<file path="config.mk">
export PLATFORM = ihp-sg13g2
export DESIGN_NAME = fifo_tx_sequencer_flat
export DESIGN_NICKNAME = d
export VERILOG_FILES = /design/src/rtl/fifo_tx_sequencer_if.sv /design/src/rtl/fifo_tx_sequencer.sv /design/src/flat_wrapper.sv
export SDC_FILE = /design/constraint.sdc
export NUM_CORES = 1
export LEC_CHECK = 0
export BUFFER_PORTS_ARGS = -buffer_cell sg13g2_buf_2
export CAP_MARGIN = 20
export CORE_AREA = 35 35 98 101
export DETAILED_ROUTE_END_ITERATION = 10
export DIE_AREA = 0 0 133 136
export GPL_TIMING_DRIVEN = 0
export PLACE_DENSITY_LB_ADDON = 0.08
export SETUP_SLACK_MARGIN = 0.1
export SLEW_MARGIN = 20
export SYNTH_ARGS = -nofsm -noshare
export SYNTH_HDL_FRONTEND = slang
export SYNTH_SLANG_ARGS = --single-unit
</file>
<file path="constraint.sdc">
create_clock -name clk_100MHz -period 1.3 [get_ports clk_100MHz]
set_clock_uncertainty 0.2 [all_clocks]
set_input_delay 0.065 -clock clk_100MHz [delete_from_list [all_inputs] [get_ports clk_100MHz]]
set_output_delay 0.065 -clock clk_100MHz [all_outputs]
set_load 0.1 [all_outputs]
</file>
<file path="src/rtl/fifo_tx_sequencer_if.sv">
// Handshake bundle between the block sequencer, its character buffer and the UART.
// master = sequencer side, slave = buffer/UART side.
interface fifo_tx_sequencer_if #(
   parameter int DATA_SIZE = 8
);
   logic                 block_valid;
   logic                 fifo_empty;
   logic [DATA_SIZE-1:0] fifo_data;
   logic                 write_to_fifo;
   logic                 read_from_fifo;
   logic                 tx_ready;
   logic                 tx_start;
   logic [DATA_SIZE-1:0] tx_data;
   logic                 busy;
   logic                 block_done;
   logic                 err;

   modport master (
      input  block_valid, fifo_empty, fifo_data, tx_ready,
      output write_to_fifo, read_from_fifo, tx_start, tx_data, busy, block_done, err
   );

   modport slave (
      output block_valid, fifo_empty, fifo_data, tx_ready,
      input  write_to_fifo, read_from_fifo, tx_start, tx_data, busy, block_done, err
   );
endinterface

</file>
<file path="src/rtl/fifo_tx_sequencer.sv">
// Streams one ciphertext block of CHAR_COUNT characters from a buffer to a UART.
// Define TX_CRLF_EN to append a CR/LF pair after every block.
module fifo_tx_sequencer #(
   parameter int DATA_SIZE  = 8,
   parameter int CHAR_COUNT = 16
) (
   input logic                  clk_100MHz,
   input logic                  reset_n,
   fifo_tx_sequencer_if.master  bus
);
   localparam int             CW   = $clog2(CHAR_COUNT) + 1;
   localparam logic [CW-1:0]  LAST = CW'(CHAR_COUNT);

   typedef enum logic [3:0] {
      IDLE,
      LOAD,
      WAIT_LOAD,
      SEND,
      WAIT_ACK,
      WAIT_TX,
`ifdef TX_CRLF_EN
      CR,
      LF,
`endif
      DONE
   } state_t;

`ifdef TX_CRLF_EN
   localparam logic [DATA_SIZE-1:0] CR_CHAR = DATA_SIZE'(8'h0D);
   localparam logic [DATA_SIZE-1:0] LF_CHAR = DATA_SIZE'(8'h0A);
   logic [1:0]            tail_reg;
`endif

   state_t                state_reg;
   logic [CW-1:0]         count_reg;
   logic [DATA_SIZE-1:0]  tx_data_reg;
   logic                  tx_start_reg;
   logic                  read_reg;
   logic                  write_reg;
   logic                  busy_reg;
   logic                  done_reg;
   logic                  err_reg;

   always_ff @(posedge clk_100MHz or negedge reset_n) begin
      if (!reset_n) begin
         state_reg    <= IDLE;
         count_reg    <= '0;
         tx_data_reg  <= '0;
         tx_start_reg <= 1'b0;
         read_reg     <= 1'b0;
         write_reg    <= 1'b0;
         busy_reg     <= 1'b0;
         done_reg     <= 1'b0;
         err_reg      <= 1'b0;
`ifdef TX_CRLF_EN
         tail_reg     <= 2'd0;
`endif
      end else begin
         // Strobes are single-cycle: they only rise on the transition that needs them.
         write_reg    <= 1'b0;
         read_reg     <= 1'b0;
         tx_start_reg <= 1'b0;
         done_reg     <= 1'b0;

         // A new block arriving while one is in flight is dropped, not queued.
         if (bus.block_valid && state_reg != IDLE)
            err_reg <= 1'b1;

         case (state_reg)
            IDLE: begin
               if (bus.block_valid) begin
                  state_reg <= LOAD;
                  write_reg <= 1'b1;
                  busy_reg  <= 1'b1;
               end
            end
            LOAD: begin
               count_reg <= '0;
`ifdef TX_CRLF_EN
               tail_reg  <= 2'd0;
`endif
               state_reg <= WAIT_LOAD;
            end
            WAIT_LOAD: begin
               if (!bus.fifo_empty)
                  state_reg <= SEND;
            end
            SEND: begin
               if (bus.fifo_empty && count_reg < LAST) begin
                  err_reg   <= 1'b1;
                  done_reg  <= 1'b1;
                  state_reg <= DONE;
               end else if (bus.tx_ready) begin
                  tx_data_reg  <= bus.fifo_data;
                  tx_start_reg <= 1'b1;
                  read_reg     <= 1'b1;
                  count_reg    <= (count_reg == LAST) ? count_reg : count_reg + CW'(1);
                  state_reg    <= WAIT_ACK;
               end
            end
            WAIT_ACK: begin
               if (!bus.tx_ready)
                  state_reg <= WAIT_TX;
            end
            WAIT_TX: begin
               if (bus.tx_ready) begin
                  if (count_reg < LAST) begin
                     state_reg <= SEND;
                  end else begin
`ifdef TX_CRLF_EN
                     // tail_reg counts trailer bytes already sent.
                     case (tail_reg)
                        2'd0:    state_reg <= CR;
                        2'd1:    state_reg <= LF;
                        default: begin
                           done_reg  <= 1'b1;
                           state_reg <= DONE;
                        end
                     endcase
`else
                     done_reg  <= 1'b1;
                     state_reg <= DONE;
`endif
                  end
               end
            end
`ifdef TX_CRLF_EN
            CR: begin
               if (bus.tx_ready) begin
                  tx_data_reg  <= CR_CHAR;
                  tx_start_reg <= 1'b1;
                  tail_reg     <= 2'd1;
                  state_reg    <= WAIT_ACK;
               end
            end
            LF: begin
               if (bus.tx_ready) begin
                  tx_data_reg  <= LF_CHAR;
                  tx_start_reg <= 1'b1;
                  tail_reg     <= 2'd2;
                  state_reg    <= WAIT_ACK;
               end
            end
`endif
            DONE: begin
               busy_reg  <= 1'b0;
               state_reg <= IDLE;
            end
            default: begin
               busy_reg  <= 1'b0;
               state_reg <= IDLE;
            end
         endcase
      end
   end

   assign bus.write_to_fifo  = write_reg;
   assign bus.read_from_fifo = read_reg;
   assign bus.tx_start       = tx_start_reg;
   assign bus.tx_data        = tx_data_reg;
   assign bus.busy           = busy_reg;
   assign bus.block_done     = done_reg;
   assign bus.err            = err_reg;
endmodule
</file>
<file path="src/flat_wrapper.sv">
// flat-port wrapper written by rule: the top's interface ports become plain ports
module fifo_tx_sequencer_flat 
#(
   parameter int DATA_SIZE  = 8,
   parameter int CHAR_COUNT = 16
)
  (clk_100MHz, reset_n, bus_block_valid, bus_fifo_empty, bus_fifo_data, bus_tx_ready, bus_write_to_fifo, bus_read_from_fifo, bus_tx_start, bus_tx_data, bus_busy, bus_block_done, bus_err);
  fifo_tx_sequencer_if #(.DATA_SIZE(DATA_SIZE)) bus_i ();
  input logic clk_100MHz;
  input logic reset_n;
  input wire logic [$bits(bus_i.block_valid)-1:0] bus_block_valid;
  input wire logic [$bits(bus_i.fifo_empty)-1:0] bus_fifo_empty;
  input wire logic [$bits(bus_i.fifo_data)-1:0] bus_fifo_data;
  input wire logic [$bits(bus_i.tx_ready)-1:0] bus_tx_ready;
  output wire logic [$bits(bus_i.write_to_fifo)-1:0] bus_write_to_fifo;
  output wire logic [$bits(bus_i.read_from_fifo)-1:0] bus_read_from_fifo;
  output wire logic [$bits(bus_i.tx_start)-1:0] bus_tx_start;
  output wire logic [$bits(bus_i.tx_data)-1:0] bus_tx_data;
  output wire logic [$bits(bus_i.busy)-1:0] bus_busy;
  output wire logic [$bits(bus_i.block_done)-1:0] bus_block_done;
  output wire logic [$bits(bus_i.err)-1:0] bus_err;
  assign bus_i.block_valid = bus_block_valid;
  assign bus_i.fifo_empty = bus_fifo_empty;
  assign bus_i.fifo_data = bus_fifo_data;
  assign bus_i.tx_ready = bus_tx_ready;
  assign bus_write_to_fifo = bus_i.write_to_fifo;
  assign bus_read_from_fifo = bus_i.read_from_fifo;
  assign bus_tx_start = bus_i.tx_start;
  assign bus_tx_data = bus_i.tx_data;
  assign bus_busy = bus_i.busy;
  assign bus_block_done = bus_i.block_done;
  assign bus_err = bus_i.err;
  fifo_tx_sequencer #(.DATA_SIZE(DATA_SIZE), .CHAR_COUNT(CHAR_COUNT)) u_core (.clk_100MHz(clk_100MHz), .reset_n(reset_n), .bus(bus_i));
endmodule
</file>
Yosys cells after proc, flatten, opt, wreduce, memory -nomap -nowiden

Index checks and enable logic that the tools add are counted.

Bits in registers: 22
Logic and storage cells: 62
Output and inout bits: 14

Order comparisons: 1
Muxes and demuxes: 26
Add/subtract/negate cells: 1
Bitwise gates (word level): 2
Reduce and logical (&&, ||, !) cells: 10
Equal/unequal tests: 14

Operators with widths:

| operator                                                                 | number |
|---|---|
| 4-bit 2-to-1 mux                                                         | 6 |
| 4-bit case mux with 6 select lines                                       | 1 |
| 5-bit 2-to-1 mux                                                         | 3 |
| 2-bit inequality test (second input constant)                            | 7 |
| 1-bit 2-to-1 mux                                                         | 12 |
| 5-bit case mux with 2 select lines                                       | 1 |
| 4-bit by 2-bit == test with 1-bit output (second input constant)         | 2 |
| 4-bit by 3-bit == test with 1-bit output (second input constant)         | 2 |
| 5-bit by 1-bit adder with 5-bit output (second input constant)           | 1 |
| 5-bit == test (second input constant)                                    | 1 |
| 5-bit less-than comparator (second input constant)                       | 1 |
| 5-bit AND reduction                                                      | 1 |
| 5-bit OR reduction                                                       | 1 |
| 4-bit by 1-bit == test with 1-bit output (second input constant)         | 1 |
| 4-bit zero test                                                          | 1 |
| 1-bit case mux with 2 select lines                                       | 2 |
| 4-bit AND reduction                                                      | 1 |
| 4-bit nonzero test                                                       | 1 |
| 3-bit 2-to-1 mux                                                         | 1 |
| 3-bit by 2-bit inequality test with 1-bit output (second input constant) | 1 |
| 3-bit AND reduction                                                      | 1 |
| 1-bit logical AND                                                        | 2 |
| 1-bit NOT                                                                | 2 |
| 2-bit AND reduction                                                      | 1 |
| 2-bit nonzero test                                                       | 1 |

Depth between registers and ports, before layout

Gate-level depths: netlist of run 1.

Depth in word-level cells: 5
Mapped depth: 6
Gate-level depth less buffers: 4

Worst setup path before layout of run 1

No wires, ideal clock.

Path type: register -> output
Start point: register u_core.tx_start_reg (netlist: u_core.bus.tx_start)
End point: output port bus_tx_start
Cell stages (with the launch flop): 2
Setup slack: 0.175 ns
Arrival time: 0.860 ns
Data required time: 1.035 ns
Path through: dfrbpq_1 -> buf_1

RTL lines:

| what                   | line                    | source |
|---|---|---|
| from (decl)            | fifo_tx_sequencer.sv:37 | `logic tx_start_reg;` |
| from (signal assigned) | fifo_tx_sequencer.sv:49 | `tx_start_reg <= 1'b0;` |
| from (signal assigned) | fifo_tx_sequencer.sv:62 | `tx_start_reg <= 1'b0;` |
| from (signal assigned) | fifo_tx_sequencer.sv:95 | `tx_start_reg <= 1'b1;` |
| to (decl)              | flat_wrapper.sv:17      | `output wire logic [$bits(bus_i.tx_start)-1:0] bus_tx_start;` |

No word-level cell between the ends.

Final worst setup path of run 1

Start point: input port bus_tx_ready
End point: register u_core.tx_data_reg[2] (netlist: u_core.bus.tx_data[2])

Longest elaborated chain between the ends: 1

RTL lines:

| what                          | line                    | source |
|---|---|---|
| from (decl)                   | flat_wrapper.sv:14      | `input wire logic [$bits(bus_i.tx_ready)-1:0] bus_tx_ready;` |
| 3-bit AND reduction (no line) | --                      |  |
| to (signal assigned)          | fifo_tx_sequencer.sv:94 | `tx_data_reg <= bus.fifo_data;` |
| to (decl)                     | fifo_tx_sequencer.sv:36 | `logic [DATA_SIZE-1:0] tx_data_reg;` |

Every way passes these cells.
A chain may end at the register's enable or synchronous reset.

==> metrics, run 1 <==
initial antenna violation count 0; Antenna Nets Post-Route 0; GP Congestion 0.482; worst skew pair latency 200 ps; drt wl/cell 25.3 µm; Core Util, Final 65.6%; largest net degree at the start of global routing 9; Worst Min Path Start bus_fifo_empty; DR iter-0 viols 54; delay of the slowest cell on the worst path 360 ps; Final Slew Violations 0; Finished Layout Cells 154; synthesized instance count 97; first-pass GRT wire length 5730 µm; top post-synthesis cells by area dfrbpq_1 (56%), mux2_1 (7.9%), o21ai_1 (7.9%), buf_8 (3.8%), nor2_1 (3.5%); # setup viols final 0; VDD IR max 6190 µV; top cell type's share of synthesized area 55.8%; Tcrit/Tclk final 91.4%; max-fanout violation count 0; Vias/cell 5.69; Max Root-Sink Buffers 2; chip width 133 µm; Lkg Pwr 102 nW; max cap viols 0; worst-margin pin slew 244 ps; # DRC 0; max FFs per register 8; Worst-path clk slew 60 ps; total power 2.97 mW; XOR/XNOR Fraction of Synth Area 0%; crit path capture type flop; WP data arrival 1070 ps; commonest register cell after synthesis dfrbpq_1; n_taps 0; simple-gate portion of the synthesized area 19.9%; TritonCTS Buffers 5; cell breakdown of the critical path dlygate4sd3_1 -> buf_2 -> nand2_2 -> nor3_2 -> buf_8 -> buf_16 -> mux2_1; Setup crit start bus_tx_ready; final WL 3890 µm; Post-Place Setup Slack -302 ps; post-synthesis mux area share 7.87%; fin worst setup slack 112 ps; Hold Buf Count CTS 10; most frequent cell after synthesis dfrbpq_1; crit path max fanout 8; CTS sink count 21; Setup CP Type input pin to flop; register area share after synthesis 55.8%; R2R Path Start u_core.state_reg[0]$_DFFE_PN0P_; row count 16; Required @ worst endpoint 1180 ps; kind of start point of the critical path input pin; TritonRoute pass-1 iters 5; detailed placement HPWL 3000 µm; Synth Cell Area 1850 µm²; IO Port Bufs 26; diode count 0; total track usage 2.97%; core area 3800 µm²; Layout area overhead 35.2%; Die Y 136 µm; WL Metal2 2180 µm; Fmax 841 MHz; Placed Instances 129; Relative slew margins 90.3%; Yosys reg bits 21; CTS tree done; io pins 27; nets 166; Compound-Gate Fraction of Synth Area 10.8%; Final Hold Fails 1; Tmin final 1190 ps; Via Count 877; vias in the first global route 887; initial core utilization 48.5%; area leader, netlist dfrbpq_1; Pwr Density 1190 nW/µm²; failing checks hold timing; WHS -34.9 ps; RSZ-0062 raised after global routing yes; Metal3 wire len 1630 µm; H-tree levels 2; Post-synth top cells dfrbpq_1 (21), o21ai_1 (16), nor2_1 (9); worst min path class input pin to flop; largest family of logic cells by synthesized area simple AND/OR/NAND/NOR gates; YS warnings 1; status complete, but fails checks; Post-Syn Nets 110; Cell variety after synth 23; CP max-delay cell dlygate4sd3_1; Congestion Overflow GR 0; share of cells above drive strength 1 29.9%; Die ar. 18100 µm²; root buf cell buf_2; Metal4 WL post-DR 76 µm; Synth Area per Inst 19.0 µm²
kinds of logic (layout without fill, tap and decap cells):
logic type	count (synthesis)	after routing
AO/OA/AOI/OAI	21	21
AND/OR/NAND/NOR	39	39
multiplexers	8	8
flip-flops	21	21
buffers and inverters	8	65
through the flow:
stage	area (µm²)	TNS, ps
after floorplan	1850	0
after global placement	2080	0
after detailed placement	2120	-2480
after CTS	2420	0
after global routing	2490	0
final	2490	0
repair_timing:
item,in CTS,in global routing
gates cloned,0,0
pin swaps,2,2
resized for setup,8,7
endpoints found under the setup margin,14,16
setup buffers,4,3
hold endpoints to repair,15,2
where the power goes:
group	total [mW]	internal [mW]	switching, mW
logic	1.45	0.527	0.928
clock network	0.224	0.0838	0.140
registers	1.29	1.20	0.0980
path summary, 6_finish.rpt:
check / end / slack, ps / depth (start not counted)
worst min register to register: u_core.bus.err$_DFF_PN0_ / 110 / 1
min in group asynchronous: u_core.count_reg[3]$_DFFE_PN0P_ / 70 / 2
worst max register to register: u_core.bus.tx_data[2]$_DFFE_PN0P_ / 140 / 7
max in group asynchronous: u_core.bus.tx_data[5]$_DFFE_PN0P_ / 590 / 3
worst min-delay path: u_core.state_reg[0]$_DFFE_PN0P_ / -30 / 4
worst max-delay path: u_core.bus.tx_data[2]$_DFFE_PN0P_ / 110 / 7
layout make-up:
cell class                      count  area [µm²]
Multi-Input combinational cell     68         715
Clock buffer                        5        45.4
Fill cell                         187        1310
Inverter                            4        27.2
Clock inverter                      3        16.3
Sequential cell                    21        1030
Buffer                              4        78.0
Timing Repair Buffer               49         581
cells in the final DEF, fill, tap and decap left out:
master,count
a21o_1,1
a21oi_1,3
a221oi_1,1
and2_1,5
and3_1,2
buf_1,8
buf_16,1
buf_2,32
buf_4,2
buf_8,5
dfrbpq_1,19
dfrbpq_2,2
dlygate4sd3_1,10
inv_1,6
inv_4,1
mux2_1,8
nand2_1,3
nand2_2,1
nand2b_1,2
nand2b_2,1
nand3_1,3
nand3b_1,3
nand4_1,2
nor2_1,9
nor2b_1,4
nor3_1,2
nor3_2,1
nor4_1,1
o21ai_1,16
critical path, delay by kind of cell:
family | cells | cell delay [ps]
buffers and inverters | 4 | 660
muxes | 1 | 150
and+or+nand+nor | 2 | 190
routing by layer:
layer   vias up  share of wire (%)  track usage [%]
Metal5        -               0.10                0
Metal4        2                2.0                0
Metal3       16                 42             4.77
Metal2      390                 56             7.43
Metal1      469                  -                -
No activity file was read; power rests on OpenSTA's default activity.
==> run 2: changes to the inputs <==
==> constraint.sdc (replaced) <==
create_clock -name clk_100MHz -period 1.3 [get_ports clk_100MHz]
set_clock_uncertainty 0.2 [all_clocks]
set_input_delay 0.13 -clock clk_100MHz [delete_from_list [all_inputs] [get_ports clk_100MHz]]
set_output_delay 0.13 -clock clk_100MHz [all_outputs]
set_load 0.1 [all_outputs]
==> run 2 against run 1 <==
Effect of this change:
- the run now ends clean
- power about the same
- flip-flop and latch count unchanged
- final area unchanged
- clock-buffer cell count unchanged
- critical endpoint unchanged
- largest power group unchanged
==> metrics, run 2 (synthesis results as in run 1) <==
final WL 3900 µm; Top Metal Used Metal4; total power 2.97 mW; drt wl/cell 25.3 µm; Metal4 WL post-DR 90 µm; WL Metal2 2180 µm; worst min path class input pin to flop; TritonCTS Buffers 5; kind of start point of the critical path flop; max-fanout violation count 0; worst-margin pin slew 240 ps; commonest non-fill, non-tap cells in the layout buf_2 (32), dfrbpq_1 (19), o21ai_1 (16), dlygate4sd3_1 (10), nor2_1 (9); Final Slew Violations 0; IO Port Bufs 26; Lkg Pwr 102 nW; TritonRoute pass-1 iters 5; Antenna Nets Post-Route 0; commonest non-fill, non-tap cell in the layout buf_2; # setup viols final 0; Die Y 136 µm; # DRC 0; Final Hold Fails 0; diode count 0; chip width 133 µm; crit path max fanout 8; max cap viols 0; Fmax 860 MHz; WP data arrival 1040 ps; share of cells above drive strength 1 29.9%; root buf cell buf_2; status finished, final reports clean; RSZ-0062 raised after global routing yes; Congestion Overflow GR 0; Max Root-Sink Buffers 2; post-route design area 2490 µm²; Layout area overhead 35.2%; Tmin final 1160 ps; initial antenna violation count 0; first-pass GRT wire length 5670 µm; Setup CP Type flop to flop; io pins 27; worst skew pair latency 190 ps; largest net degree at the start of global routing 9; nets 166; DP Area 2120 µm²; total track usage 2.94%; VDD IR max 6190 µV; initial core utilization 48.5%; n_taps 0; Vias/cell 5.58; Required @ worst endpoint 1180 ps; Relative slew margins 90.4%; Pwr Density 1190 nW/µm²; setup_tns 0 ps; DR iter-0 viols 54; Worst-path clk slew 60 ps; H-tree levels 2; core area 3800 µm²; Tcrit/Tclk final 89.5%; detailed placement HPWL 3000 µm; CTS tree done; Worst Reg-to-Reg Cells 7; hold depth 4; Die ar. 18100 µm²; CTS sink count 21; vias in the first global route 879; Via Count 860; row count 16; Metal3 wire len 1630 µm; GP Congestion 0.482; crit path capture type flop; max FFs per register 8
[run 2: worst paths after layout]
| path | from | to | slack (ps) |
|---|---|---|---|
| max | u_core.state_reg[0]$_DFFE_PN0P_ | u_core.bus.tx_data[2]$_DFFE_PN0P_ | 140 |
| min | bus_fifo_empty | u_core.state_reg[0]$_DFFE_PN0P_ | 30 |
| max reg2reg | u_core.state_reg[0]$_DFFE_PN0P_ | u_core.bus.tx_data[2]$_DFFE_PN0P_ | 140 |
| min reg2reg | u_core.bus.busy$_DFFE_PN0P_ | u_core.bus.busy$_DFFE_PN0P_ | 110 |
| max in group asynchronous | reset_n | u_core.bus.tx_data[5]$_DFFE_PN0P_ | 520 |
| min in group asynchronous | reset_n | u_core.bus.tx_data[7]$_DFFE_PN0P_ | 130 |
[run 2: metrics by stage]
step                      hold WS [ps]  instances  util [%]  worst slack [ps]
after floorplan                   27.0         97         -               110
after global routing              48.6        154      65.6              97.4
after detailed placement          97.4        129      55.9              -302
after CTS                         13.8        151      63.7               102
after global placement            91.4        123      54.7              69.4
final                             29.8        154      65.6               137
[run 2: report_power, final]
part | total [mW] | internal, mW | switching, mW
Combinational | 1.45 | 0.527 | 0.927
Sequential | 1.29 | 1.20 | 0.0980
Clock | 0.224 | 0.0838 | 0.140
Total | 2.97 | 1.81 | 1.17
[run 2: worst max-delay path, stage by stage (launching register included)]
cell and delay (ps):
dfrbpq_1 200, buf_8 70, buf_8 70, nand2_2 50, nor3_2 120, buf_8 120
buf_16 70, mux2_1 150
[run 2: area by class of cell]
cell class	count	area (µm²)
clock inverter	3	16.3
buffer	4	78.0
inverter	4	27.2
multi-input combinational	68	715
fill	187	1310
clock buffer	5	45.4
timing repair buffer	49	581
sequential	21	1030
[run 2: repair_timing]
action | in CTS | in global routing
setup buffers | 4 | 3
hold buffers | 10 | 0
hold endpoints to repair | 13 | 0
resized for setup | 8 | 7
pin swaps | 2 | 2
endpoints found under the setup margin | 14 | 16
[run 2: metal layers]
layer,vias up,track usage [%]
Metal3,15,4.73
Metal2,373,7.35
Metal5,-,0
Metal4,0,0
Metal1,472,-
